$ cat src/rtl/msb_align.sv
// Multi-cycle bit-placement unit: shifts an operand one bit per cycle until its
// most-significant set bit sits on a requested index, plus one-hot/mask decode of that index.
module msb_align #(
  parameter int WIDTH = 32,
  parameter int IDXW  = 5
) (
  input  logic             clk,
  input  logic             rst_n,
  input  logic             start,
  input  logic [WIDTH-1:0] operand,
  input  logic [IDXW-1:0]  target,
  output logic             busy,
  output logic             done,
  output logic [WIDTH-1:0] result,
  output logic [IDXW:0]    shift_count,
  output logic             shift_left,
  output logic             zero_op,
  output logic [WIDTH-1:0] onehot,
  output logic [WIDTH-1:0] mask
);

  typedef enum logic [1:0] {IDLE, SHIFT, DONE} state_t;

  state_t           state_reg, state_next;
  logic [WIDTH-1:0] work_reg, work_next;
  logic [IDXW-1:0]  tgt_reg, tgt_next;
  logic [WIDTH-1:0] result_reg, result_next;
  logic [IDXW:0]    count_reg, count_next;
  logic             left_reg, left_next;
  logic             zero_reg, zero_next;
  logic [WIDTH-1:0] onehot_reg, onehot_next;
  logic [WIDTH-1:0] mask_reg, mask_next;

  logic [WIDTH-1:0] onehot_dec, mask_dec;
  logic [IDXW-1:0]  msb_idx;

  // Index decode straight from the target input so it can be captured with start.
  genvar gi;
  generate
    for (gi = 0; gi < WIDTH; gi++) begin : g_dec
      assign onehot_dec[gi] = (target == IDXW'(gi));
      assign mask_dec[gi]   = (IDXW'(gi) <= target);
    end
  endgenerate

  // Priority encode of the working value; highest set bit wins.
  always_comb begin
    msb_idx = '0;
    for (int i = 0; i < WIDTH; i++) begin
      if (work_reg[i]) msb_idx = IDXW'(i);
    end
  end

  always_comb begin
    state_next  = state_reg;
    work_next   = work_reg;
    tgt_next    = tgt_reg;
    result_next = result_reg;
    count_next  = count_reg;
    left_next   = left_reg;
    zero_next   = zero_reg;
    onehot_next = onehot_reg;
    mask_next   = mask_reg;
    case (state_reg)
      IDLE, DONE: begin
        if (start) begin
          state_next  = SHIFT;
          work_next   = operand;
          tgt_next    = target;
          onehot_next = onehot_dec;
          mask_next   = mask_dec;
          count_next  = '0;
          left_next   = 1'b0;
          zero_next   = 1'b0;
        end else begin
          state_next = IDLE;
        end
      end
      SHIFT: begin
        if (work_reg == '0) begin
          zero_next   = 1'b1;
          result_next = '0;
          state_next  = DONE;
        end else if (msb_idx == tgt_reg) begin
          result_next = work_reg;
          state_next  = DONE;
        end else if (msb_idx < tgt_reg) begin
          work_next  = work_reg << 1;
          count_next = count_reg + 1'b1;
          left_next  = 1'b1;
        end else begin
          work_next  = work_reg >> 1;
          count_next = count_reg + 1'b1;
          left_next  = 1'b0;
        end
      end
      default: state_next = IDLE;
    endcase
  end

  always_ff @(posedge clk or negedge rst_n) begin
    if (!rst_n) begin
      state_reg  <= IDLE;
      work_reg   <= '0;
      tgt_reg    <= '0;
      result_reg <= '0;
      count_reg  <= '0;
      left_reg   <= 1'b0;
      zero_reg   <= 1'b0;
      onehot_reg <= '0;
      mask_reg   <= '0;
    end else begin
      state_reg  <= state_next;
      work_reg   <= work_next;
      tgt_reg    <= tgt_next;
      result_reg <= result_next;
      count_reg  <= count_next;
      left_reg   <= left_next;
      zero_reg   <= zero_next;
      onehot_reg <= onehot_next;
      mask_reg   <= mask_next;
    end
  end

  assign busy        = (state_reg == SHIFT);
  assign done        = (state_reg == DONE);
  assign result      = result_reg;
  assign shift_count = count_reg;
  assign shift_left  = left_reg;
  assign zero_op     = zero_reg;
  assign onehot      = onehot_reg;
  assign mask        = mask_reg;

endmodule
$ cat config.mk
export PLATFORM = ihp-sg13g2
export DESIGN_NAME = msb_align
export DESIGN_NICKNAME = d
export VERILOG_FILES = /design/src/rtl/msb_align.sv
export SDC_FILE = /design/constraint.sdc
export NUM_CORES = 1
export LEC_CHECK = 0
export ABC_AREA = 1
export ABC_CLOCK_PERIOD_IN_PS = 5000
export BUFFER_PORTS_ARGS = -buffer_cell sg13g2_buf_4
export CORE_MARGIN = 22
export CORE_UTILIZATION = 55
export CTS_CLUSTER_DIAMETER = 30
export DETAILED_ROUTE_END_ITERATION = 8
export GPL_ROUTABILITY_DRIVEN = 0
export HOLD_SLACK_MARGIN = 0.15
export PLACE_DENSITY_LB_ADDON = 0.25
export SETUP_SLACK_MARGIN = 0.2
export SLEW_MARGIN = 5
export SYNTH_ARGS = -nofsm -noshare
export SYNTH_HDL_FRONTEND = slang
export SYNTH_SLANG_ARGS = --single-unit
$ cat constraint.sdc
create_clock -name clk -period 5 [get_ports clk]
set_clock_uncertainty 0.2 [all_clocks]
set_input_delay 0.5 -clock clk [delete_from_list [all_inputs] [get_ports clk]]
set_output_delay 0.5 -clock clk [all_outputs]
set_load 0.05 [all_outputs]
==> results.py, run 1 <==
metrics = {
    "clocking": {
        "clkTransAtPathRegs_ps": 20,
        "cts_setup_buffers": 0,
        "clk_latency_ps": 370,
        "numCtsBuffers": 49,
        "clockBufferDepth": 3,
        "cts_hold_buf": 131,
        "cts_resized": 0,
        "cts_tree": "done",
        "cts-root-buf": "buf_8",
        "htree_levels": 5,
        "cts.sinks": 141,
    },
    "setup_path": {
        "slowest_stage": "dlygate4sd3_1",
        "crit_top_cell": "nand2_2",
        "r2r_start": "work_reg[6]",
        "start_kind": "flop",
        "worstPathArrival_ps": 3360,
        "cp_max_fo": 8,
        "end_kind": "flop",
        "cp-startpoint": "work_reg[6]",
        "worst_path_largest_cell_delay_ps": 370,
        "worstSetupPathType": "reg2reg",
        "cp.required_ps": 5050,
    },
    "grt": {
        "grt_use_total_pct": 11.68,
        "grt_pass1_wl_um": 53910,
        "first_global_vias": 7815,
        "metal3_usage_pct": 17.96,
        "antenna_found_initial": 0,
        "grt_max_degree": 17,
        "metal4_usage_pct": 0.1789,
        "metal2_usage_pct": 29.95,
        "overflow": 0,
        "top_usage_layer": "Metal2",
    },
    "routing": {
        "avgViaCountPerCell": 5.804,
        "routed-wl-metal4_um": 1350,
        "vias": 7626,
        "drc": 0,
        "metal2Wirelength_um": 18120,
        "wl_um": 34770,
        "wl_metal3_um": 15280,
        "drt-initial-drc-count": 516,
        "wire_per_inst_um": 26.46,
        "final_antenna_net_count": 0,
        "dr.pass1.iters": 5,
    },
    "logic_synthesis": {
        "synth_comb_area_leader": "simple AND/OR/NAND/NOR gates",
        "syn-num-nets": 981,
        "synth_compound_area_share_pct": 6.447,
        "syn_area_per_cell_um2": 14.45,
        "yosysTopAreaCellShare_pct": 50.81,
        "ys_seq_elements": 141,
        "synth-seq-area-share_pct": 50.81,
        "yosys.area_share.simple_pct": 33.82,
        "yosysTopAreaCell": "dfrbpq_1",
        "syn_area_um2": 13590,
        "syn_inst": 941,
        "synth_mux_area_share_pct": 0,
        "synth-xor-area-share_pct": 0,
        "synth.area.top_cells": "dfrbpq_1 (51%), nand2_1 (13%), nand3_1 (10%), nand2_2 (6.6%), o21ai_1 (4.0%)",
        "synth_cell_types": 25,
        "synth_warnings": 1,
    },
    "die": {
        "fp.dieH_um": 201.2,
        "initial_utilization_pct": 55.88,
        "nWellTaps": 0,
        "ios": 146,
        "rows": 41,
        "dieWidth_um": 201.2,
        "dieArea_um2": 40490,
        "core_um2": 24330,
    },
    "power_and_ir_drop": {
        "power.density_nw_per_um2": 322.7,
        "p_int_mw": 4.186,
        "p_switching_mw": 2.092,
        "pwr-share-seq_pct": 36.6,
        "swShare_pct": 33.32,
        "p_total_mw": 6.279,
        "combPwrFrac_pct": 41.4,
        "pwr-share-clk_pct": 22.0,
        "vdd_ir_drop_max_mv": 5.311,
        "p_leak_nw": 498.1,
    },
    "layout": {
        "final_cell_mix": "nand2_1 (239), nand3_1 (150), buf_4 (145)",
        "final_common_cell": "nand2_1",
        "final_nets": 1343,
        "layout-drive-gt1-share_pct": 21.69,
        "n_antenna_cell": 0,
        "fillCellCount": 967,
        "synthToLayoutAreaGrowth_pct": 43.15,
    },
    "placement": {
        "portBuffers": 145,
        "place_hpwl_um": 23380,
        "place_ws_ps": 2045,
    },
    "sta": {
        "fin_setup_tns_ps": 0,
        "worst_pin_slew_ps": 385.4,
        "hold_violations": 0,
        "post-route-min-period_ps": 3314,
        "maxSlewHeadroom_pct": 84.63,
        "rsz0062_at_grt": "no",
        "min_period_over_period_pct": 66.29,
        "drv_fanout": 1,
        "setup_ws_ps": 1686,
        "setup_viol": 0,
        "slew_viol_final": 0,
        "fmax_mhz": 301.7,
    },
    "run_status": {
        "violations": "fanout limit",
        "status": "complete, but fails checks",
    },
    "run": {
        "cap_violations": 0,
    },
    "hold_path": {
        "worstHoldPathType": "reg2reg",
        "min_from": "mask[30]",
    },
}
==> power groups by stage <==
stage	logic, mW	registers [mW]	clock network, mW
6_report	2.60	2.30	1.38
5_1_grt	2.81	2.33	1.44
4_1_cts	2.56	2.29	1.37
3_5_place_dp	2.08	2.33	0
3_3_place_gp	2.05	2.32	0
2_1_floorplan	1.10	2.68	0
==> cell usage after synthesis <==
cell,instances
a21oi_1,20
nand4_1,1
nor2_1,48
inv_4,2
o21ai_1,60
buf_8,5
dfrbpq_1,141
buf_4,13
inv_1,98
a21o_1,11
nand2b_1,3
inv_2,4
nor4_1,3
nor2b_1,2
nand2_1,239
nand3_1,150
a22oi_1,1
nor2_2,3
buf_2,9
buf_1,29
and2_1,2
nor3_1,12
dlygate4sd2_1,2
nand2_2,82
nand3b_1,1
==> worst max-delay path: cells and delay by family, from the launching register on <==
family | cells | cell delay, ps
and+or+nand+nor | 29 | 1500
DFF | 1 | 240
buffers and inverters | 5 | 1160
AOI/OAI and AO/OA | 1 | 100
==> per-layer routing <==
| layer | vias to the layer above | part of all wire (%) |
|---|---|---|
| Metal1 | 3842 | - |
| Metal2 | 3529 | 52 |
| Metal3 | 253 | 44 |
| Metal4 | 2 | 3.9 |
| Metal5 | - | 0.037 |
==> logic make-up after synthesis <==
logic type      Yosys count
simple gates            546
buf+inv                 162
flops                   141
compound gates           92
==> path summary, 6_finish.rpt <==
check	end	slack, ps	cells past startpoint
max in group asynchronous	result[14]	2830	7
max reg2reg	result[23]	1690	35
min in group asynchronous	mask[23]	480	2
min reg2reg	mask[30]	150	2
max	result[23]	1690	35
min	mask[30]	150	2
==> area by class of cell <==
cell class                      count  area (µm²)  share of cell area [%]
Sequential cell                   141        6907                   35.50
Timing Repair Buffer              369        4919                   25.28
Multi-Input combinational cell    638        5474                   28.13
Inverter                          104       584.2                   3.002
Clock buffer                       49        1504                   7.730
Clock inverter                     13       70.76                  0.3636
==> stage by stage <==
stage / cell area [µm²] / utilization, % / cells / hold slack [ps]
6_report: 19460 / 80.00 / 1314 / 145.6
5_1_grt: 19460 / 80.00 / 1314 / 156.1
4_1_cts: 19460 / 80.00 / 1314 / 150.0
3_5_place_dp: 15750 / 64.73 / 1121 / 79.13
3_3_place_gp: 15750 / 64.73 / 1121 / 80.22
2_1_floorplan: 13590 / - / 941 / 67.88
Power figures use the tool's default switching activity.
==> run 2: changes to the inputs <==
--- a/config.mk
+++ b/config.mk
@@ -6,7 +6,7 @@
 export NUM_CORES = 1
 export LEC_CHECK = 0
 export ABC_AREA = 1
-export ABC_CLOCK_PERIOD_IN_PS = 5000
+export ABC_CLOCK_PERIOD_IN_PS = 3100
 export BUFFER_PORTS_ARGS = -buffer_cell sg13g2_buf_4
 export CORE_MARGIN = 22
 export CORE_UTILIZATION = 55
==> constraint.sdc (replaced) <==
create_clock -name clk -period 3.1 [get_ports clk]
set_clock_uncertainty 0.2 [all_clocks]
set_input_delay 0.31 -clock clk [delete_from_list [all_inputs] [get_ports clk]]
set_output_delay 0.31 -clock clk [all_outputs]
set_load 0.05 [all_outputs]
==> run 2 against run 1 <==
The flow still finishes with violations (fanout limit). Worst setup slack worse by 1200 ps. Via count is 4.5% higher. Fmax is 25% higher. Routed wire length is 4.5% higher. Power is 62% higher. Count of clock-buffer cells in the layout stayed put. Sequential power is 61% higher. Critical path depth is 1 lower. Sequential cell count stayed put. Hold slack better by 6.4 ps. Cell area is 3.5% higher. Critical path type unchanged. Critical endpoint is now work_reg[16]. Largest cell class unchanged.
==> results.py, run 2 (synthesis results as in run 1) <==
metrics = {
    "placement": {
        "portBuffers": 145,
        "place_hpwl_um": 23290,
        "place_ws_ps": 429.2,
    },
    "sta": {
        "fmax_mhz": 378.5,
        "setup_ws_ps": 457.8,
        "fin_setup_tns_ps": 0,
        "rsz0062_at_grt": "yes",
        "slew_viol_final": 0,
        "hold_violations": 0,
        "worst_pin_slew_ps": 322.5,
        "setup_viol": 0,
        "timing.hold.ws_ps": 152.0,
        "min_period_over_period_pct": 85.23,
        "drv_fanout": 1,
        "maxSlewHeadroom_pct": 87.14,
        "post-route-min-period_ps": 2642,
    },
    "setup_path": {
        "r2r_slack_ps": 460,
        "worstPathArrival_ps": 2700,
        "crit_top_cell": "nand2_2",
        "r2r_cells": 34,
        "cp.required_ps": 3160,
        "worstSetupPathType": "reg2reg",
        "start_kind": "flop",
        "r2r_end": "work_reg[16]",
        "end_kind": "flop",
        "r2r_start": "work_reg[6]",
        "cp.depth": 34,
        "crit_buf_inv": 4,
        "cp_max_fo": 8,
        "worst_path_largest_cell_delay_ps": 230,
        "slowest_stage": "dfrbpq_1",
        "cp_top_family": "simple AND/OR/NAND/NOR gates",
    },
    "clocking": {
        "cts-root-buf": "buf_8",
        "clockBufferDepth": 3,
        "clkTransAtPathRegs_ps": 30,
        "clk_latency_ps": 370,
        "htree_levels": 5,
        "numCtsBuffers": 49,
        "cts.sinks": 141,
        "cts_tree": "done",
    },
    "routing": {
        "dr.pass1.iters": 5,
        "wire_per_inst_um": 26.79,
        "final_antenna_net_count": 0,
        "drc": 0,
        "drt-initial-drc-count": 643,
        "avgViaCountPerCell": 5.877,
        "wl_um": 36330,
        "vias": 7969,
    },
    "power_and_ir_drop": {
        "vdd_ir_drop_max_mv": 40.86,
        "p_switching_mw": 3.409,
        "power.density_nw_per_um2": 503.9,
        "pwr-share-seq_pct": 36.6,
        "combPwrFrac_pct": 41.4,
        "p_int_mw": 6.739,
        "p_leak_nw": 474.7,
        "swShare_pct": 33.59,
        "pwr-share-clk_pct": 22.0,
    },
    "layout": {
        "synthToLayoutAreaGrowth_pct": 48.16,
        "final_cell_mix": "nand2_1 (238), dlygate4sd3_1 (167), nand3_1 (150)",
        "layout-drive-gt1-share_pct": 21.90,
        "n_antenna_cell": 0,
        "final_common_cell": "nand2_1",
        "fillCellCount": 881,
        "final_nets": 1385,
    },
    "die": {
        "fp.dieH_um": 201.2,
        "core_um2": 24330,
        "ios": 146,
        "initial_utilization_pct": 55.88,
        "dieWidth_um": 201.2,
        "nWellTaps": 0,
        "rows": 41,
        "dieArea_um2": 40490,
    },
    "run_status": {
        "status": "complete, but fails checks",
        "violations": "fanout limit",
    },
    "grt": {
        "antenna_found_initial": 0,
        "first_global_vias": 8028,
        "grt_use_total_pct": 12.16,
        "grt_max_degree": 17,
        "overflow": 0,
        "grt_pass1_wl_um": 55960,
    },
    "hold_path": {
        "hold_end": "work_reg[15]",
        "holdPathStages": 2,
        "min_from": "work_reg[15]",
        "worstHoldPathType": "reg2reg",
    },
    "run": {
        "cap_violations": 0,
    },
}
run 2: cell count changes in the layout (fill, tap and decap cells not counted):
cell           change
buf_1              -5
nand2_1            -1
dlygate4sd3_1     +36
buf_2              +8
nand2_2            +1
buf_8              +1
buf_4              +2
run 2: worst max path at each step:
| stage | startpoint | to | slack, ps |
|---|---|---|---|
| after global routing | work_reg[6] | work_reg[31] | 170 |
| after global placement | work_reg[6] | work_reg[30] | 470 |
| after CTS | work_reg[6] | work_reg[28] | 360 |
| after detailed placement | work_reg[6] | result[3] | 430 |
| final | work_reg[6] | work_reg[16] | 460 |
| after floorplan | work_reg[1] | result[22] | 890 |
run 2: final cells by class:
cell class | count | area, µm² | share of cell area (%)
sequential | 141 | 6907 | 34.30
timing repair buffer | 411 | 5596 | 27.78
multi-input combinational | 638 | 5478 | 27.20
clock buffer | 49 | 1504 | 7.468
inverter | 104 | 584.2 | 2.901
clock inverter | 13 | 70.76 | 0.3514
run 2: timing repair:
action / in CTS / in global routing
hold endpoints to repair: 144 / 0
resized for setup: 0 / 8
hold buffers: 167 / 0
endpoints found under the setup margin: 0 / 46
setup buffers: 0 / 2
run 2: power groups by stage:
stage | combinational (mW) | clock [mW] | sequential [mW]
5_1_grt | 4.54 | 2.32 | 3.76
6_report | 4.21 | 2.23 | 3.71
2_1_floorplan | 1.77 | 0 | 4.32
3_3_place_gp | 3.32 | 0 | 3.75
3_5_place_dp | 3.37 | 0 | 3.76
4_1_cts | 4.11 | 2.22 | 3.69
run 2: worst register-to-register path: cells and delay by family, from the launching register on:
family,cells,stage delay (ps)
and+or+nand+nor,29,1390
AOI/OAI and AO/OA,1,110
DFF,1,230
buffers and inverters,4,620
run 2: layer usage:
layer | global-route usage (%) | share of wire (%) | wire length, µm | up-vias
Metal1 | - | - | - | 3932
Metal2 | 31.45 | 52 | 18780 | 3716
Metal3 | 18.39 | 43 | 15690 | 317
Metal4 | 0.3131 | 5.0 | 1826 | 4
Metal5 | 0 | 0.072 | 26 | -
run 2: stage by stage:
stage / cells / util (%) / cell area, µm² / total power [mW]
6_report: 1356 / 82.79 / 20140 / 10.15
5_1_grt: 1356 / 82.79 / 20140 / 10.63
4_1_cts: 1354 / 82.64 / 20100 / 10.01
3_5_place_dp: 1125 / 64.95 / 15800 / 7.124
3_3_place_gp: 1125 / 64.95 / 15800 / 7.069
2_1_floorplan: 941 / - / 13590 / 6.093
==> run 3: changes to the inputs <==
--- a/config.mk
+++ b/config.mk
@@ -7,11 +7,11 @@
 export LEC_CHECK = 0
 export ABC_AREA = 1
 export ABC_CLOCK_PERIOD_IN_PS = 3100
-export BUFFER_PORTS_ARGS = -buffer_cell sg13g2_buf_4
 export CORE_MARGIN = 22
 export CORE_UTILIZATION = 55
 export CTS_CLUSTER_DIAMETER = 30
 export DETAILED_ROUTE_END_ITERATION = 8
+export DONT_BUFFER_PORTS = 1
 export GPL_ROUTABILITY_DRIVEN = 0
 export HOLD_SLACK_MARGIN = 0.15
 export PLACE_DENSITY_LB_ADDON = 0.25
==> run 3 against run 2 <==
The flow still finishes with violations (fanout limit). Sequential share of layout area grew 8.2 points. Core utilization fell by 16 points. Die area did not move. Fmax fell by 2.6%. Cell area is 19% lower. Register-to-register slack got worse by 70 ps. Sequential cell count unchanged. Critical endpoint is now work_reg[28]. Largest cell class unchanged.
==> results.py, run 3 (synthesis results as in run 1) <==
metrics = {
    "die": {
        "core_um2": 24330,
        "fp.dieH_um": 201.2,
        "rows": 41,
        "initial_utilization_pct": 55.88,
        "nWellTaps": 0,
        "dieArea_um2": 40490,
        "ios": 146,
        "dieWidth_um": 201.2,
    },
    "routing": {
        "drc": 0,
        "wire_per_inst_um": 27.64,
        "wl_um": 30150,
        "final_antenna_net_count": 0,
        "avgViaCountPerCell": 5.973,
        "dr.pass1.iters": 5,
        "vias": 6516,
        "drt-initial-drc-count": 417,
    },
    "grt": {
        "antenna_found_initial": 0,
        "grt_pass1_wl_um": 45990,
        "overflow": 0,
        "grt_use_total_pct": 10.02,
        "grt_max_degree": 142,
        "first_global_vias": 6758,
    },
    "clocking": {
        "numCtsBuffers": 49,
        "clkTransAtPathRegs_ps": 30,
        "htree_levels": 5,
        "cts_tree": "done",
        "clk_latency_ps": 370,
        "cts-root-buf": "buf_8",
        "clockBufferDepth": 3,
        "cts.sinks": 141,
    },
    "setup_path": {
        "worstSetupPathType": "reg2reg",
        "worstPathArrival_ps": 2760,
        "start_kind": "flop",
        "crit_top_cell": "nand2_2",
        "r2r_cells": 33,
        "worst_path_largest_cell_delay_ps": 370,
        "cp_max_fo": 7,
        "slowest_stage": "dlygate4sd3_1",
        "end_kind": "flop",
        "r2r_end": "work_reg[28]",
        "r2r_slack_ps": 390,
        "r2r_start": "work_reg[6]",
        "cp.required_ps": 3150,
    },
    "run": {
        "cap_violations": 0,
    },
    "hold_path": {
        "holdPathStages": 2,
        "hold_end": "work_reg[6]",
        "min_from": "work_reg[6]",
        "worstHoldPathType": "reg2reg",
    },
    "sta": {
        "rsz0062_at_grt": "no",
        "drv_fanout": 2,
        "post-route-min-period_ps": 2712,
        "fin_setup_tns_ps": 0,
        "slew_viol_final": 0,
        "maxSlewHeadroom_pct": 79.67,
        "setup_viol": 0,
        "min_period_over_period_pct": 87.48,
        "setup_ws_ps": 388.1,
        "worst_pin_slew_ps": 509.8,
        "fmax_mhz": 368.7,
        "hold_violations": 0,
    },
    "layout": {
        "synthToLayoutAreaGrowth_pct": 19.66,
        "final_cell_mix": "nand2_1 (239), nand3_1 (150), dfrbpq_1 (140)",
        "design_area_um2": 16270,
        "layout-drive-gt1-share_pct": 14.30,
        "final_nets": 1120,
        "n_antenna_cell": 0,
        "final_common_cell": "nand2_1",
    },
    "run_status": {
        "status": "complete, but fails checks",
        "violations": "fanout limit",
    },
    "placement": {
        "place_hpwl_um": 21300,
        "portBuffers": 0,
        "place_ws_ps": 448.1,
        "place_area_um2": 13490,
    },
    "power_and_ir_drop": {
        "p_total_mw": 9.064,
        "power.density_nw_per_um2": 557.3,
        "p_leak_nw": 622.3,
        "vdd_ir_drop_max_mv": 32.55,
    },
}
run 3: changes by cell type in the layout (fill, tap and decap cells not counted), sizes merged:
cell,before,now
dlygate4sd3,167,65
buf,293,130
run 3: layout make-up:
type	count	area (µm²)
inverter	104	584.2
timing repair buffer	146	1724
fill	1175	8060
clock buffer	49	1504
clock inverter	13	70.76
sequential	141	6909
multi-input combinational	638	5474
run 3: stage by stage:
step | utilization [%] | hold slack (ps) | instances
global placement | 55.45 | 79.95 | 953
global route | 66.87 | 157.1 | 1091
floorplan | - | 67.88 | 941
CTS | 66.22 | -126.8 | 1079
detailed placement | 55.45 | 85.88 | 953
finish | 66.87 | 140.3 | 1091
run 3: critical path, delay by kind of cell, from the launching register on:
kind / cells / cell delay (ps)
buffers and inverters: 4 / 670
DFF: 1 / 210
AOI/OAI and AO/OA: 1 / 120
and+or+nand+nor: 28 / 1380
run 3: how the worst max path moves through the flow:
stage	start	to	cells after the start
3_3_place_gp	work_reg[6]	result[15]	33
5_1_grt	work_reg[6]	work_reg[25]	34
4_1_cts	work_reg[6]	work_reg[25]	33
3_5_place_dp	work_reg[6]	result[30]	33
2_1_floorplan	work_reg[1]	result[22]	35
6_report	work_reg[6]	work_reg[28]	33
run 3: timing repair:
action | CTS | global route
gates resized for setup | 0 | 10
setup endpoints to repair | 0 | 21
setup buffers | 0 | 9
hold endpoints to repair | 252 | 141
hold buffers | 64 | 2
run 3: power by group:
group | internal [mW] | total, mW | switching [mW]
clock | 1.54 | 2.20 | 0.664
sequential | 3.41 | 4.48 | 1.06
combinational | 0.953 | 2.38 | 1.43
total | 5.91 | 9.06 | 3.16
run 3: layer usage:
metal | wire length, µm | track usage, % | share of wire [%]
Metal3 | 14040 | 16.65 | 47
Metal4 | 564 | 0.04473 | 1.9
Metal5 | 29 | 0 | 0.096
Metal2 | 15520 | 24.20 | 51
